==> config.mk <==
export PLATFORM = asap7
export DESIGN_NAME = ram_agu_ctrl
export DESIGN_NICKNAME = d
export VERILOG_FILES = /design/src/rtl/ram_agu_ctrl.sv
export SDC_FILE = /design/constraint.sdc
export NUM_CORES = 1
export LEC_CHECK = 0
export BUFFER_PORTS_ARGS = -buffer_cell BUFx2_ASAP7_75t_R
export CAP_MARGIN = 20
export CORE_ASPECT_RATIO = 0.8
export CORE_MARGIN = 1.5
export CORE_UTILIZATION = 59
export CORNER = BC
export DETAILED_ROUTE_END_ITERATION = 10
export PLACE_DENSITY = 0.82
export SLEW_MARGIN = 20
export SYNTH_ARGS = -nofsm -noshare
export SYNTH_HDL_FRONTEND = slang
export SYNTH_SLANG_ARGS = --single-unit
==> constraint.sdc <==
# times in ps, capacitances in fF
create_clock -name clock -period 740 [get_ports clock]
set_input_delay 222 -clock clock [delete_from_list [all_inputs] [get_ports clock]]
set_output_delay 222 -clock clock [all_outputs]
set_load 0.5 [all_outputs]
==> src/rtl/ram_agu_ctrl.sv <==
// ram_agu_ctrl: sequences Length RAM requests from one latched config, direct strided or index-driven.
module ram_agu_ctrl #(
  parameter int WIDTH_LENGTH = 8,
  parameter int WIDTH_ADDR   = 12
) (
  input  logic                    clock,
  input  logic                    reset,
  input  logic                    I_Cfg_Valid,
  input  logic [1:0]              I_Cfg_Mode,
  input  logic                    I_Cfg_Decrement,
  input  logic                    I_Cfg_Indirect,
  input  logic [WIDTH_LENGTH-1:0] I_Cfg_Length,
  input  logic [WIDTH_LENGTH-1:0] I_Cfg_Stride,
  input  logic [WIDTH_LENGTH-1:0] I_Cfg_Base,
  output logic                    O_Cfg_Ready,
  input  logic                    I_Idx_Valid,
  input  logic [WIDTH_LENGTH-1:0] I_Idx,
  output logic                    O_Idx_Ready,
  output logic                    O_Req,
  output logic [WIDTH_ADDR-1:0]   O_Addr,
  output logic [1:0]              O_Size,
  input  logic                    I_Ack,
  output logic                    O_Busy,
  output logic                    O_Done,
  output logic                    O_Err
);
  typedef enum logic [1:0] {IDLE, RUN, DONE} state_t;
  state_t state_q, state_d;
  logic [1:0] mode_q, mode_d;
  logic dec_q, dec_d, ind_q, ind_d, req_q, req_d, done_q, done_d, err_q, err_d;
  logic [WIDTH_LENGTH-1:0] base_q, base_d, stride_q, stride_d, rem_q, rem_d, e_q, e_d;
  logic [WIDTH_LENGTH-1:0] e_nx, ind_el;
  logic [WIDTH_ADDR-1:0] addr_q, addr_d;
  logic ack, last, take;

  function automatic logic [WIDTH_ADDR-1:0] byte_addr(input logic [WIDTH_LENGTH-1:0] el, input logic [1:0] m);
    return WIDTH_ADDR'(el) << m;
  endfunction

  assign ack         = I_Ack & req_q;
  assign last        = (state_q == RUN) & ack & (rem_q == WIDTH_LENGTH'(1));
  // in indirect mode the request/address registers are the single-entry index buffer
  assign O_Idx_Ready = (state_q == RUN) & ind_q & (~req_q | ack) & ~last;
  assign take        = O_Idx_Ready & I_Idx_Valid;
  assign O_Cfg_Ready = state_q == IDLE;
  assign e_nx        = dec_q ? e_q - stride_q : e_q + stride_q;
  assign ind_el      = dec_q ? base_q - I_Idx : base_q + I_Idx;

  always_comb begin
    state_d  = state_q;
    mode_d   = mode_q;
    dec_d    = dec_q;
    ind_d    = ind_q;
    base_d   = base_q;
    stride_d = stride_q;
    rem_d    = rem_q;
    e_d      = e_q;
    req_d    = req_q;
    addr_d   = addr_q;
    err_d    = 1'b0;
    case (state_q)
      IDLE: if (I_Cfg_Valid) begin
        if (I_Cfg_Mode == 2'b11) err_d = 1'b1;
        else begin
          mode_d   = I_Cfg_Mode;
          dec_d    = I_Cfg_Decrement;
          ind_d    = I_Cfg_Indirect;
          base_d   = I_Cfg_Base;
          stride_d = I_Cfg_Stride;
          rem_d    = I_Cfg_Length;
          e_d      = I_Cfg_Base;
          state_d  = (I_Cfg_Length == '0) ? DONE : RUN;
          req_d    = (I_Cfg_Length != '0) & ~I_Cfg_Indirect;
          addr_d   = byte_addr(I_Cfg_Base, I_Cfg_Mode);
        end
      end
      RUN: begin
        rem_d = ack ? rem_q - WIDTH_LENGTH'(1) : rem_q;
        if (last) begin
          state_d = DONE;
          req_d   = 1'b0;
        end else if (ind_q) begin
          req_d  = take | (req_q & ~ack);
          addr_d = take ? byte_addr(ind_el, mode_q) : addr_q;
        end else if (ack) begin
          e_d    = e_nx;
          addr_d = byte_addr(e_nx, mode_q);
        end
      end
      default: state_d = IDLE;
    endcase
    done_d = state_d == DONE;
  end

  always_ff @(posedge clock or negedge reset) begin
    if (!reset) begin
      state_q  <= IDLE;
      mode_q   <= '0;
      dec_q    <= 1'b0;
      ind_q    <= 1'b0;
      base_q   <= '0;
      stride_q <= '0;
      rem_q    <= '0;
      e_q      <= '0;
      req_q    <= 1'b0;
      addr_q   <= '0;
      done_q   <= 1'b0;
      err_q    <= 1'b0;
    end else begin
      state_q  <= state_d;
      mode_q   <= mode_d;
      dec_q    <= dec_d;
      ind_q    <= ind_d;
      base_q   <= base_d;
      stride_q <= stride_d;
      rem_q    <= rem_d;
      e_q      <= e_d;
      req_q    <= req_d;
      addr_q   <= addr_d;
      done_q   <= done_d;
      err_q    <= err_d;
    end
  end

  assign O_Req  = req_q;
  assign O_Addr = addr_q;
  assign O_Size = mode_q;
  assign O_Busy = state_q == RUN;
  assign O_Done = done_q;
  assign O_Err  = err_q;
endmodule

; ---- Word-level counts from Yosys, hierarchy flattened
; Index checks and enable logic that the tools add are counted.
[classes]
add_sub_neg = 5
n_eq_ne = 12
shifts = 3
mux = 32
bitwise = 16
reduce_logical = 9
[ops]
columns = cell, count
row1 = $mux 8, 10
row2 = $mux 12, 6
row3 = $shl 8x2->12, 3
row4 = $pmux 8 s2, 2
row5 = $pmux 12 s2, 1
row6 = $add 8x8->8, 2
row7 = $sub 8x8->8, 2
row8 = $reduce_and 6->1, 2
row9 = $and 1x1->1, 9
row10 = $eq 8x1->1 const B, 1
row11 = $logic_not 8->1, 1
row12 = $mux 2, 4
row13 = $ne 2x2->1 const B, 4
row14 = $reduce_and 4->1, 2
row15 = $reduce_bool 8->1, 1
row16 = $sub 8x1->8 const B, 1
row17 = $mux 1, 7
row18 = $ne 3x1->1 const B, 2
row19 = $not 1->1, 5
row20 = $eq 2x2->1 const B, 2
row21 = $pmux 2 s2, 1
row22 = $ne 3x2->1 const B, 1
row23 = $reduce_and 3->1, 1
row24 = $eq 2x1->1 const B, 1
row25 = 5 further kinds, 6
[totals]
register_bits = 53
inputBits = 41
out_inout_bits = 20

; ---- Depth between registers and ports, before layout
; Gate-level depths: netlist (run 1).
[depth]
ltp_word = 10
mapped_depth = 15
ltp_nobuf = 14

; ---- Worst setup path after synthesis (run 1)
; Ideal clock, no wire load.
[synth_path]
path_type = input-to-output
from = in I_Ack
to = out O_Idx_Ready
arrival_time_ps = 350.6
slack_ps = 167.4
path_stages = 5
path_cell_list = INVx1 OR4x1 OR5x1 BUFx3 OA211x2
[synth_between]
elab_chain_cells = 5
word_cells_on_any_way = 7
cone_classes = bitwise: 7
[synth_lines]
columns = item, line
row1 = start: declaration, 22  ; input logic I_Ack,
row2 = $and 1x1->1 (*), 40  ; assign ack = I_Ack & req_q;
row3 = $and 1x1->1 (2 in series), 41  ; assign last = (state_q == RUN) & ack & (rem_q == WIDTH_LENGTH'(1));
row4 = $not 1->1, 43  ; assign O_Idx_Ready = (state_q == RUN) & ind_q & (~req_q | ack) & ~last;
row5 = $and 1x1->1 (*), 43
row6 = end: declaration, 18  ; output logic O_Idx_Ready,
; Mark *: on every way between the ends. The rest lies on a longest branch, timed or not.

; ---- Worst setup path in the final report (run 1)
; Same ends and word-level chain as after synthesis.

==> metrics.cfg, run 1 <==
[critical_path]
cp_common_cell = BUFx2
endpoint_kind = output pin
critPathSlowestCell = OR5x1
crit_path_cell_trace = BUFx2 > INVx1 > OR4x1 > OR5x1 > OA211x2 > BUFx2
critPathMaxFanout = 13
reg2regPathDepth = 13
critPathMaxStageDelay_ps = 62
rr_endpoint = O_Addr[9]
rrSetupSlack_ps = 284
cp-start-kind = input port
worstSetupEndpoint = O_Idx_Ready
crit_required_ps = 518
arrival_ps = 396
critPathKind = input port to output pin
crit_start = I_Ack
r2r-start = dec_q

[synth]
synth_cell_types = 51
synth_warnings = 1
syn_avg_cell_area_um2 = 0.128
netlist_area_um2 = 67.4
yosysSeqAreaShare = 0.287
ys_ff_latch = 51
synthCells = 525

[sta]
rsz0062_at_grt = no
worst_clock_skew_ps = 2.99
setup_tns_ps = 0
fmax_mhz = 1620
min_period_over_period = 0.835
tightest_slew_ps = 171
hold_viol = 0
min_period_ps = 618
maxSlewViolCount = 0
setup_violations = 0
relSlewSlack = 0.465

[drt]
num_vias = 5209
viasPerCell = 7.69
drc = 0
ant_nets = 0
first_pass_iters = 3
wl_mm = 1.41
wire_per_inst_um = 2.08
drt_iter0_drc = 190

[layout]
drive_above_1_share = 0.342
final_util = 0.671
diodes = 0
final_cell_mix = 68 x AO21x1, 59 x INVx1, 59 x BUFx2
nFillCells = 596
final_common_cell = AO21x1
nets = 654
syn_to_final_growth_pct = 9.13

[power_and_ir_drop]
p_sw_frac = 0.439
clockPowerShare = 0.047
p_leak_nw = 39.6
switching_power_mw = 0.497
p_comb_frac = 0.731
p_int_mw = 0.635
vdd_ir_drop_max_uv = 4690
p_per_area_nw_per_um2 = 15400
power_frac_seq = 0.223

[placement]
io_buffers = 59
post-dp-hpwl_mm = 1.11
routabilityCongestion = 0.562

[die]
dieWidth_um = 15.0
num_rows = 34
ios = 61
initial_utilization = 0.615
core_area_um2 = 110
die_h_um = 12.6
die_area_um2 = 188

[hold_path]
hold_class = flop to flop

[clock_network]
clk_pin_slew_ps = 22
clock-sinks = 51
cts_resized = 0
cts-hold-fix-buffers = 0
cts_tree = built
cts_buffers = 5
insertion_delay_ps = 45
cts-root-buf = BUFx4
cts_buffer_depth = 2
cts_htree_levels = 2
cts_setup_buffers = 0

[flow_run]
cap_violations = 0

[global_routing]
grtUsageTotal = 0.0901
grt_max_degree = 52
grt_pass1_wl_mm = 2.28
grt_overflow = 0
grt_pass1_vias = 4688

[outcome]
status = finished clean

## metal layers
layer  vias up  routed length, um  track usage
M5           0                 53       0.0256
M6           0                  0            0
M3         351                700        0.180
M1        1953                  -            -
M4          53                157       0.0198
M7           -                  0            0
M2        2852                499        0.212
## area by class of cell
cell class                 instances  area [um2]  share of cell area
clock buffer                       5       0.510             0.00694
clock inverter                     2       0.160             0.00218
inverter                          62        2.76              0.0375
multi-input combinational        378        42.2               0.574
sequential                        51        19.3               0.263
tap                               68        1.98              0.0270
tie                               52        2.27              0.0309
timing repair buffer              59        4.30              0.0585
## synth_stat cells (all sizes together)
cell       number  area, um2
NOR3            1      0.160
OAI21          13       1.52
OA211          19       2.22
AND5            3      0.525
NAND2          33       2.89
AOI211          5      0.875
AO32            7      0.816
TIEHI           1     0.0437
OA22            2      0.292
TIELO           1     0.0437
AO22            6      0.802
INV            62       2.76
AND4            6      0.627
XOR2            8       1.28
OA21           25       2.55
OR3            17       1.55
AO31            2      0.467
OR4             9      0.933
OR5             3      0.350
AOI21          13       1.52
AO21           70       6.15
BUF            32       2.99
MAJ             4      0.525
XNOR2          22       3.56
AOI22           6      0.875
OA31            6       1.31
FA              4      0.816
NAND3           6      0.962
AND2           35       3.06
AND3           16       1.41
OAI22           1      0.146
AO221           8       1.17
DFFASRHQN      51       19.3
NOR2           17       1.49
AO222           1      0.175
AOI221          2      0.408
AO33            2      0.292
OR2             6      0.525
## how the worst min path moves through the flow
stage | from | end | slack [ps] | cells after the start
after floorplan | O_Addr[2] | O_Addr[2] | 37 | 1
after global placement | O_Addr[2] | O_Addr[2] | 38 | 1
after detailed placement | O_Addr[2] | O_Addr[2] | 38 | 1
after CTS | O_Addr[2] | O_Addr[2] | 38 | 1
after global routing | O_Addr[2] | O_Addr[2] | 40 | 1
final | O_Addr[2] | O_Addr[2] | 39 | 1
## registers in the layout, summed over array words and instances (netlist names), 2 cells and up
register / flops
rem_q: 8
O_Addr: 11
O_Size: 2
e_q: 8
stride_q: 8
base_q: 8
## power groups by stage
stage	combinational [mW]	sequential, mW	clock (mW)
after floorplan	0.779	0.219	0
after global placement	0.812	0.253	0
after detailed placement	0.821	0.255	0
after CTS	0.824	0.251	0.0532
after global routing	0.860	0.257	0.0564
final	0.828	0.252	0.0529
## worst max-delay path, delay by kind of cell
kind            cells  cell delay, ps
buf+inv             3              34
simple gates        2              96
compound gates      1              43
## cell families (layout without fill, tap and decap cells)
group / count (synthesis) / in the layout / share of synthesized area
AOI/OAI and AO/OA: 188 / 188 / 0.320
and+or+nand+nor: 152 / 152 / 0.215
buffers and inverters: 94 / 128 / 0.0852
DFF: 51 / 51 / 0.287
xor gates and xnor gates: 30 / 30 / 0.0718
adders and majority gates: 8 / 8 / 0.0199
other: 2 / 52 / 0.00130
## stage by stage
step / setup WS, ps / cells / power, mW / hold WS (ps) / cell area (um2)
final: 122 / 677 / 1.13 / 38.5 / 73.6
after floorplan: 167 / 575 / 0.997 / 36.9 / 69.6
after global placement: 127 / 670 / 1.06 / 38.1 / 72.9
after global routing: 118 / 677 / 1.17 / 40.4 / 73.6
after detailed placement: 125 / 670 / 1.08 / 38.2 / 72.9
after CTS: 125 / 677 / 1.13 / 38.4 / 73.6
(Power assumes the default switching activity.)
==> run 2: changes to the inputs <==
==> constraint.sdc (replaced) <==
# times in ps, capacitances in fF
create_clock -name clock -period 640 [get_ports clock]
set_input_delay 192 -clock clock [delete_from_list [all_inputs] [get_ports clock]]
set_output_delay 192 -clock clock [all_outputs]
set_load 0.5 [all_outputs]
==> run 2 against run 1 <==
Effect of this change: total power grew 17%; cell count grew 0.44%; largest power group unchanged; hold slack lost 0.26 ps; via count grew 1.6%; largest cell class unchanged.
==> metrics.cfg, run 2 (synthesized netlist as in run 1, its figures left out) <==
[drt]
wl_mm = 1.47  ; +3.8%
wire_per_inst_um = 2.15  ; +3.4%
drt_iter0_drc = 145  ; -24%
first_pass_iters = 4  ; +1
viasPerCell = 7.78  ; +1.1%
ant_nets = 0  ; unchanged
drc = 0  ; unchanged
num_vias = 5291  ; +1.6%

[flow_run]
cap_violations = 0  ; unchanged

[global_routing]
grt_overflow = 0  ; unchanged
use_m3 = 0.192  ; +0.0114
grt-busiest-layer = M2
grtUsageTotal = 0.0930  ; +0.00293
grt_pass1_wl_mm = 2.37  ; +4.2%
use_m4 = 0.0217  ; +0.00186
use_m2 = 0.214  ; +0.00180
grt_pass1_vias = 4879  ; +4.1%
grt_max_degree = 52  ; unchanged

[sta]
worst_clock_skew_ps = 3.84  ; +0.847 ps
relSlewSlack = 0.449  ; -0.0160
rsz0062_at_grt = no
maxSlewViolCount = 0  ; unchanged
whs_ps = 38.3  ; -0.257 ps
setup_tns_ps = 0  ; unchanged
hold_viol = 0  ; unchanged
min_period_ps = 559
tightest_slew_ps = 176  ; +5.12 ps
fmax_mhz = 1790
min_period_over_period = 0.873
setup_violations = 0  ; unchanged

[critical_path]
cp-start-kind = input port
crit_required_ps = 448  ; -70 ps
critPathMaxFanout = 13  ; unchanged
arrival_ps = 367  ; -29 ps
endpoint_kind = output pin
critPathKind = input port to output pin

[power_and_ir_drop]
vdd_ir_drop_max_uv = 5560  ; +19%
p_leak_nw = 40.0  ; +1.0%
p_per_area_nw_per_um2 = 17900  ; +16%

[placement]
post-dp-hpwl_mm = 1.13  ; +1.7%
io_buffers = 59  ; unchanged
routabilityCongestion = 0.555  ; -1.4%

[layout]
syn_to_final_growth_pct = 9.69
final_common_cell = AO21x1
final_cell_mix = 68 x AO21x1, 59 x INVx1, 59 x BUFx2
largest_reg_flops = 11  ; unchanged
drive_above_1_share = 0.345  ; +0.00323
diodes = 0  ; unchanged
nets = 656  ; +0.31%

[die]
num_rows = 34  ; unchanged
initial_utilization = 0.615  ; unchanged
dieWidth_um = 15.0  ; unchanged
ios = 61  ; unchanged
die_h_um = 12.6  ; unchanged
core_area_um2 = 110  ; unchanged
die_area_um2 = 188  ; unchanged

[clock_network]
cts-root-buf = BUFx4
cts_htree_levels = 2  ; unchanged
clock-sinks = 51  ; unchanged
clk_pin_slew_ps = 23  ; about the same
cts_resized = 0  ; unchanged
cts-hold-fix-buffers = 0  ; unchanged
cts_buffers = 5  ; unchanged
cts_buffer_depth = 2  ; unchanged
cts_setup_buffers = 0  ; unchanged
cts_tree = built
insertion_delay_ps = 46  ; about the same

[outcome]
status = finished clean

[hold_path]
hold_class = flop to flop

[run 2: worst max-delay path, stage by stage]
cell and delay (ps):
BUFx2 12, INVx1 7, OR4x1 34, OR5x1 62
OA211x2 43, BUFx2 14
[run 2: path summary, 6_finish.rpt]
kind	slack, ps	end	depth (start not counted)	start
worst max register to register	177	O_Addr[9]	13	dec_q
worst min register to register	38	O_Addr[2]	1	O_Addr[2]
worst max-delay path	81	O_Idx_Ready	6	I_Ack
max in group asynchronous	429	O_Addr[8]	1	reset
worst min-delay path	38	O_Addr[2]	1	O_Addr[2]
min in group asynchronous	177	stride_q[6]	1	reset
[run 2: layer usage]
metal	part of all wire	wire length [um]
M6	0	0
M2	0.35	511
M5	0.033	48
M3	0.50	736
M7	0	0
M4	0.11	168
[run 2: stage by stage]
step	power, mW	cells	util	instance area, um2	setup slack, ps
2_1_floorplan	1.15	575	-	69.6	127
3_3_place_gp	1.23	672	0.667	73.1	86.8
3_5_place_dp	1.25	672	0.667	73.1	83.6
4_1_cts	1.32	680	0.675	73.9	83.5
5_1_grt	1.37	680	0.675	73.9	76.9
6_report	1.33	680	0.675	73.9	81.2
[run 2: area by class of cell]
type | count | area, um2
clock buffers | 6 | 0.685
clock inverters | 2 | 0.190
fillers | 600 | 35.6
inverters | 62 | 2.76
multi-input cells | 378 | 42.2
flip-flops and latches | 51 | 19.3
well taps | 68 | 1.98
tie cells | 52 | 2.27
repair buffers | 61 | 4.48
[run 2: report_power, final]
part / total [mW] / internal [mW] / switching (mW)
registers: 0.293 / 0.201 / 0.0914
logic: 0.962 / 0.515 / 0.447
clock network: 0.0709 / 0.0283 / 0.0426
total: 1.33 / 0.744 / 0.581
==> run 3: changes to the inputs <==
==> constraint.sdc (replaced) <==
# times in ps, capacitances in fF
create_clock -name clock -period 525 [get_ports clock]
set_input_delay 157.5 -clock clock [delete_from_list [all_inputs] [get_ports clock]]
set_output_delay 157.5 -clock clock [all_outputs]
set_load 0.5 [all_outputs]
==> run 3 against run 2 <==
Effect of this change: critical path depth unchanged; sequential power rose by 18%; routed wire length up 0.34%; first-iteration DRC count grew 24%; non-clock buffer count increased by 4; global-route usage grew 0.092 points; register-to-register slack worse by 93 ps; combinational power up 23%; cell area is 0.51% higher; via count grew 0.93%; sequential share of layout area down 0.13 points.
==> metrics.cfg, run 3 (synthesized netlist as in run 1, its figures left out) <==
[outcome]
status = finished clean

[drt]
ant_nets = 0  ; unchanged
drt_iter0_drc = 180  ; +24%
drc = 0  ; unchanged
first_pass_iters = 4  ; unchanged
viasPerCell = 7.81  ; +0.34%
wire_per_inst_um = 2.15  ; -0.25%
wl_mm = 1.47  ; +0.34%
num_vias = 5340  ; +0.93%

[clock_network]
cts_buffers = 5  ; unchanged
cts_buffer_depth = 2  ; unchanged
clk_pin_slew_ps = 23  ; about the same
cts_setup_buffers = 0  ; unchanged
cts-root-buf = BUFx4
cts_htree_levels = 2  ; unchanged
clock-sinks = 51  ; unchanged
cts_resized = 0  ; unchanged
cts_tree = built
cts-hold-fix-buffers = 0  ; unchanged
insertion_delay_ps = 45  ; about the same

[sta]
rsz0062_at_grt = no
hold_viol = 0  ; unchanged
setup_violations = 0  ; unchanged
fmax_mhz = 2210
worst_clock_skew_ps = 3.16  ; -0.678 ps
tightest_slew_ps = 184  ; +7.64 ps
relSlewSlack = 0.426  ; -0.0239
setup_tns_ps = 0  ; unchanged
maxSlewViolCount = 0  ; unchanged
whs_ps = 38.8  ; +0.579 ps
min_period_over_period = 0.861
min_period_ps = 452

[critical_path]
crit_start = I_Ack
endpoint_kind = output pin
critPathSlowestCell = OR5x1
critPathKind = input port to output pin
rrSetupSlack_ps = 84  ; -93 ps
crit_required_ps = 368  ; -81 ps
critPathMaxFanout = 4  ; -9
r2r-start = stride_q[0]
critPathMaxStageDelay_ps = 39  ; -23 ps
cp-start-kind = input port
arrival_ps = 294  ; -72 ps
crit_path_cell_trace = BUFx2 > INVx1 > OR4x1 > OR5x1 > OA211x2 > BUFx2
rr_endpoint = O_Addr[9]
cp_common_cell = BUFx2
reg2regPathDepth = 14  ; +1

[layout]
final_common_cell = AO21x1
nFillCells = 599  ; -0.17%
multi_input_area_um2 = 42.2  ; unchanged
syn_to_final_growth_pct = 10.3
final_cell_mix = 68 x AO21x1, 60 x BUFx2, 59 x INVx1
diodes = 0  ; unchanged
nets = 660  ; +0.61%
drive_above_1_share = 0.349  ; +0.00425
largest_reg_flops = 11  ; unchanged
seqCellArea_um2 = 19.3  ; unchanged

[power_and_ir_drop]
switching_power_mw = 0.708  ; +22%
p_leak_nw = 40.5  ; +1.3%
power_frac_seq = 0.214  ; -0.007
p_sw_frac = 0.437  ; -0.00122
p_per_area_nw_per_um2 = 21800  ; +22%
clockPowerShare = 0.055  ; about the same
p_comb_frac = 0.731  ; +0.005
p_int_mw = 0.911  ; +22%
vdd_ir_drop_max_uv = 6090  ; +9.5%

[die]
initial_utilization = 0.615  ; unchanged
core_area_um2 = 110  ; unchanged
die_area_um2 = 188  ; unchanged
dieWidth_um = 15.0  ; unchanged
die_h_um = 12.6  ; unchanged
num_rows = 34  ; unchanged
ios = 61  ; unchanged

[flow_run]
cap_violations = 0  ; unchanged

[global_routing]
grt_pass1_wl_mm = 2.37  ; about the same
grt_overflow = 0  ; unchanged
grt_max_degree = 52  ; unchanged
grtUsageTotal = 0.0939  ; +0.000922
grt_pass1_vias = 4853  ; -0.53%

[hold_path]
hold_class = flop to flop
holdPathStages = 1  ; unchanged
holdPathEnd = O_Addr[2]
holdCritStartpoint = O_Addr[2]

[placement]
routabilityCongestion = 0.582  ; +4.9%
post-dp-hpwl_mm = 1.14  ; +1.4%
io_buffers = 59  ; unchanged

-- run 3: final cells by class --
class | count | area share
sequential | 51 | 0.260
multi-input combinational | 378 | 0.568
clock buffer | 7 | 0.0110
inverter | 62 | 0.0371
tie | 52 | 0.0306
timing repair buffer | 65 | 0.0649
tap | 68 | 0.0267
clock inverter | 1 | 0.00118
-- run 3: critical path, delay by kind of cell --
family | cells | cell delay (ps)
AOI/OAI and AO/OA | 1 | 28
buffers and inverters | 3 | 34
and+or+nand+nor | 2 | 73
-- run 3: worst max path at each step --
stage	endpoint	slack, ps
finish	O_Idx_Ready	73
CTS	O_Idx_Ready	73
global route	O_Idx_Ready	70
detailed placement	O_Addr[7]	52
global placement	O_Addr[7]	58
floorplan	O_Addr[7]	76
-- run 3: per-stage QoR --
step | util | setup WS (ps) | cell area [um2] | power [mW] | cells
3_5_place_dp | 0.670 | 52.5 | 73.4 | 1.52 | 676
3_3_place_gp | 0.670 | 58.0 | 73.4 | 1.50 | 676
6_report | 0.678 | 73.2 | 74.3 | 1.62 | 684
5_1_grt | 0.678 | 70.1 | 74.3 | 1.67 | 684
4_1_cts | 0.678 | 73.5 | 74.3 | 1.61 | 684
2_1_floorplan | - | 75.7 | 69.6 | 1.41 | 575
-- run 3: metal layers --
metal	wire length (um)	up-vias	track usage
M7	0	-	0
M6	0	0	0
M5	49	0	0.0221
M4	174	56	0.0209
M3	752	398	0.196
M2	493	2921	0.216
M1	-	1965	-
-- run 3: power by group through the flow --
stage	logic [mW]	clock network (mW)	registers, mW
after floorplan	1.10	0	0.308
after global placement	1.16	0	0.348
after detailed placement	1.17	0	0.350
after CTS	1.18	0.0902	0.345
after global routing	1.23	0.0940	0.352
final	1.18	0.0892	0.346
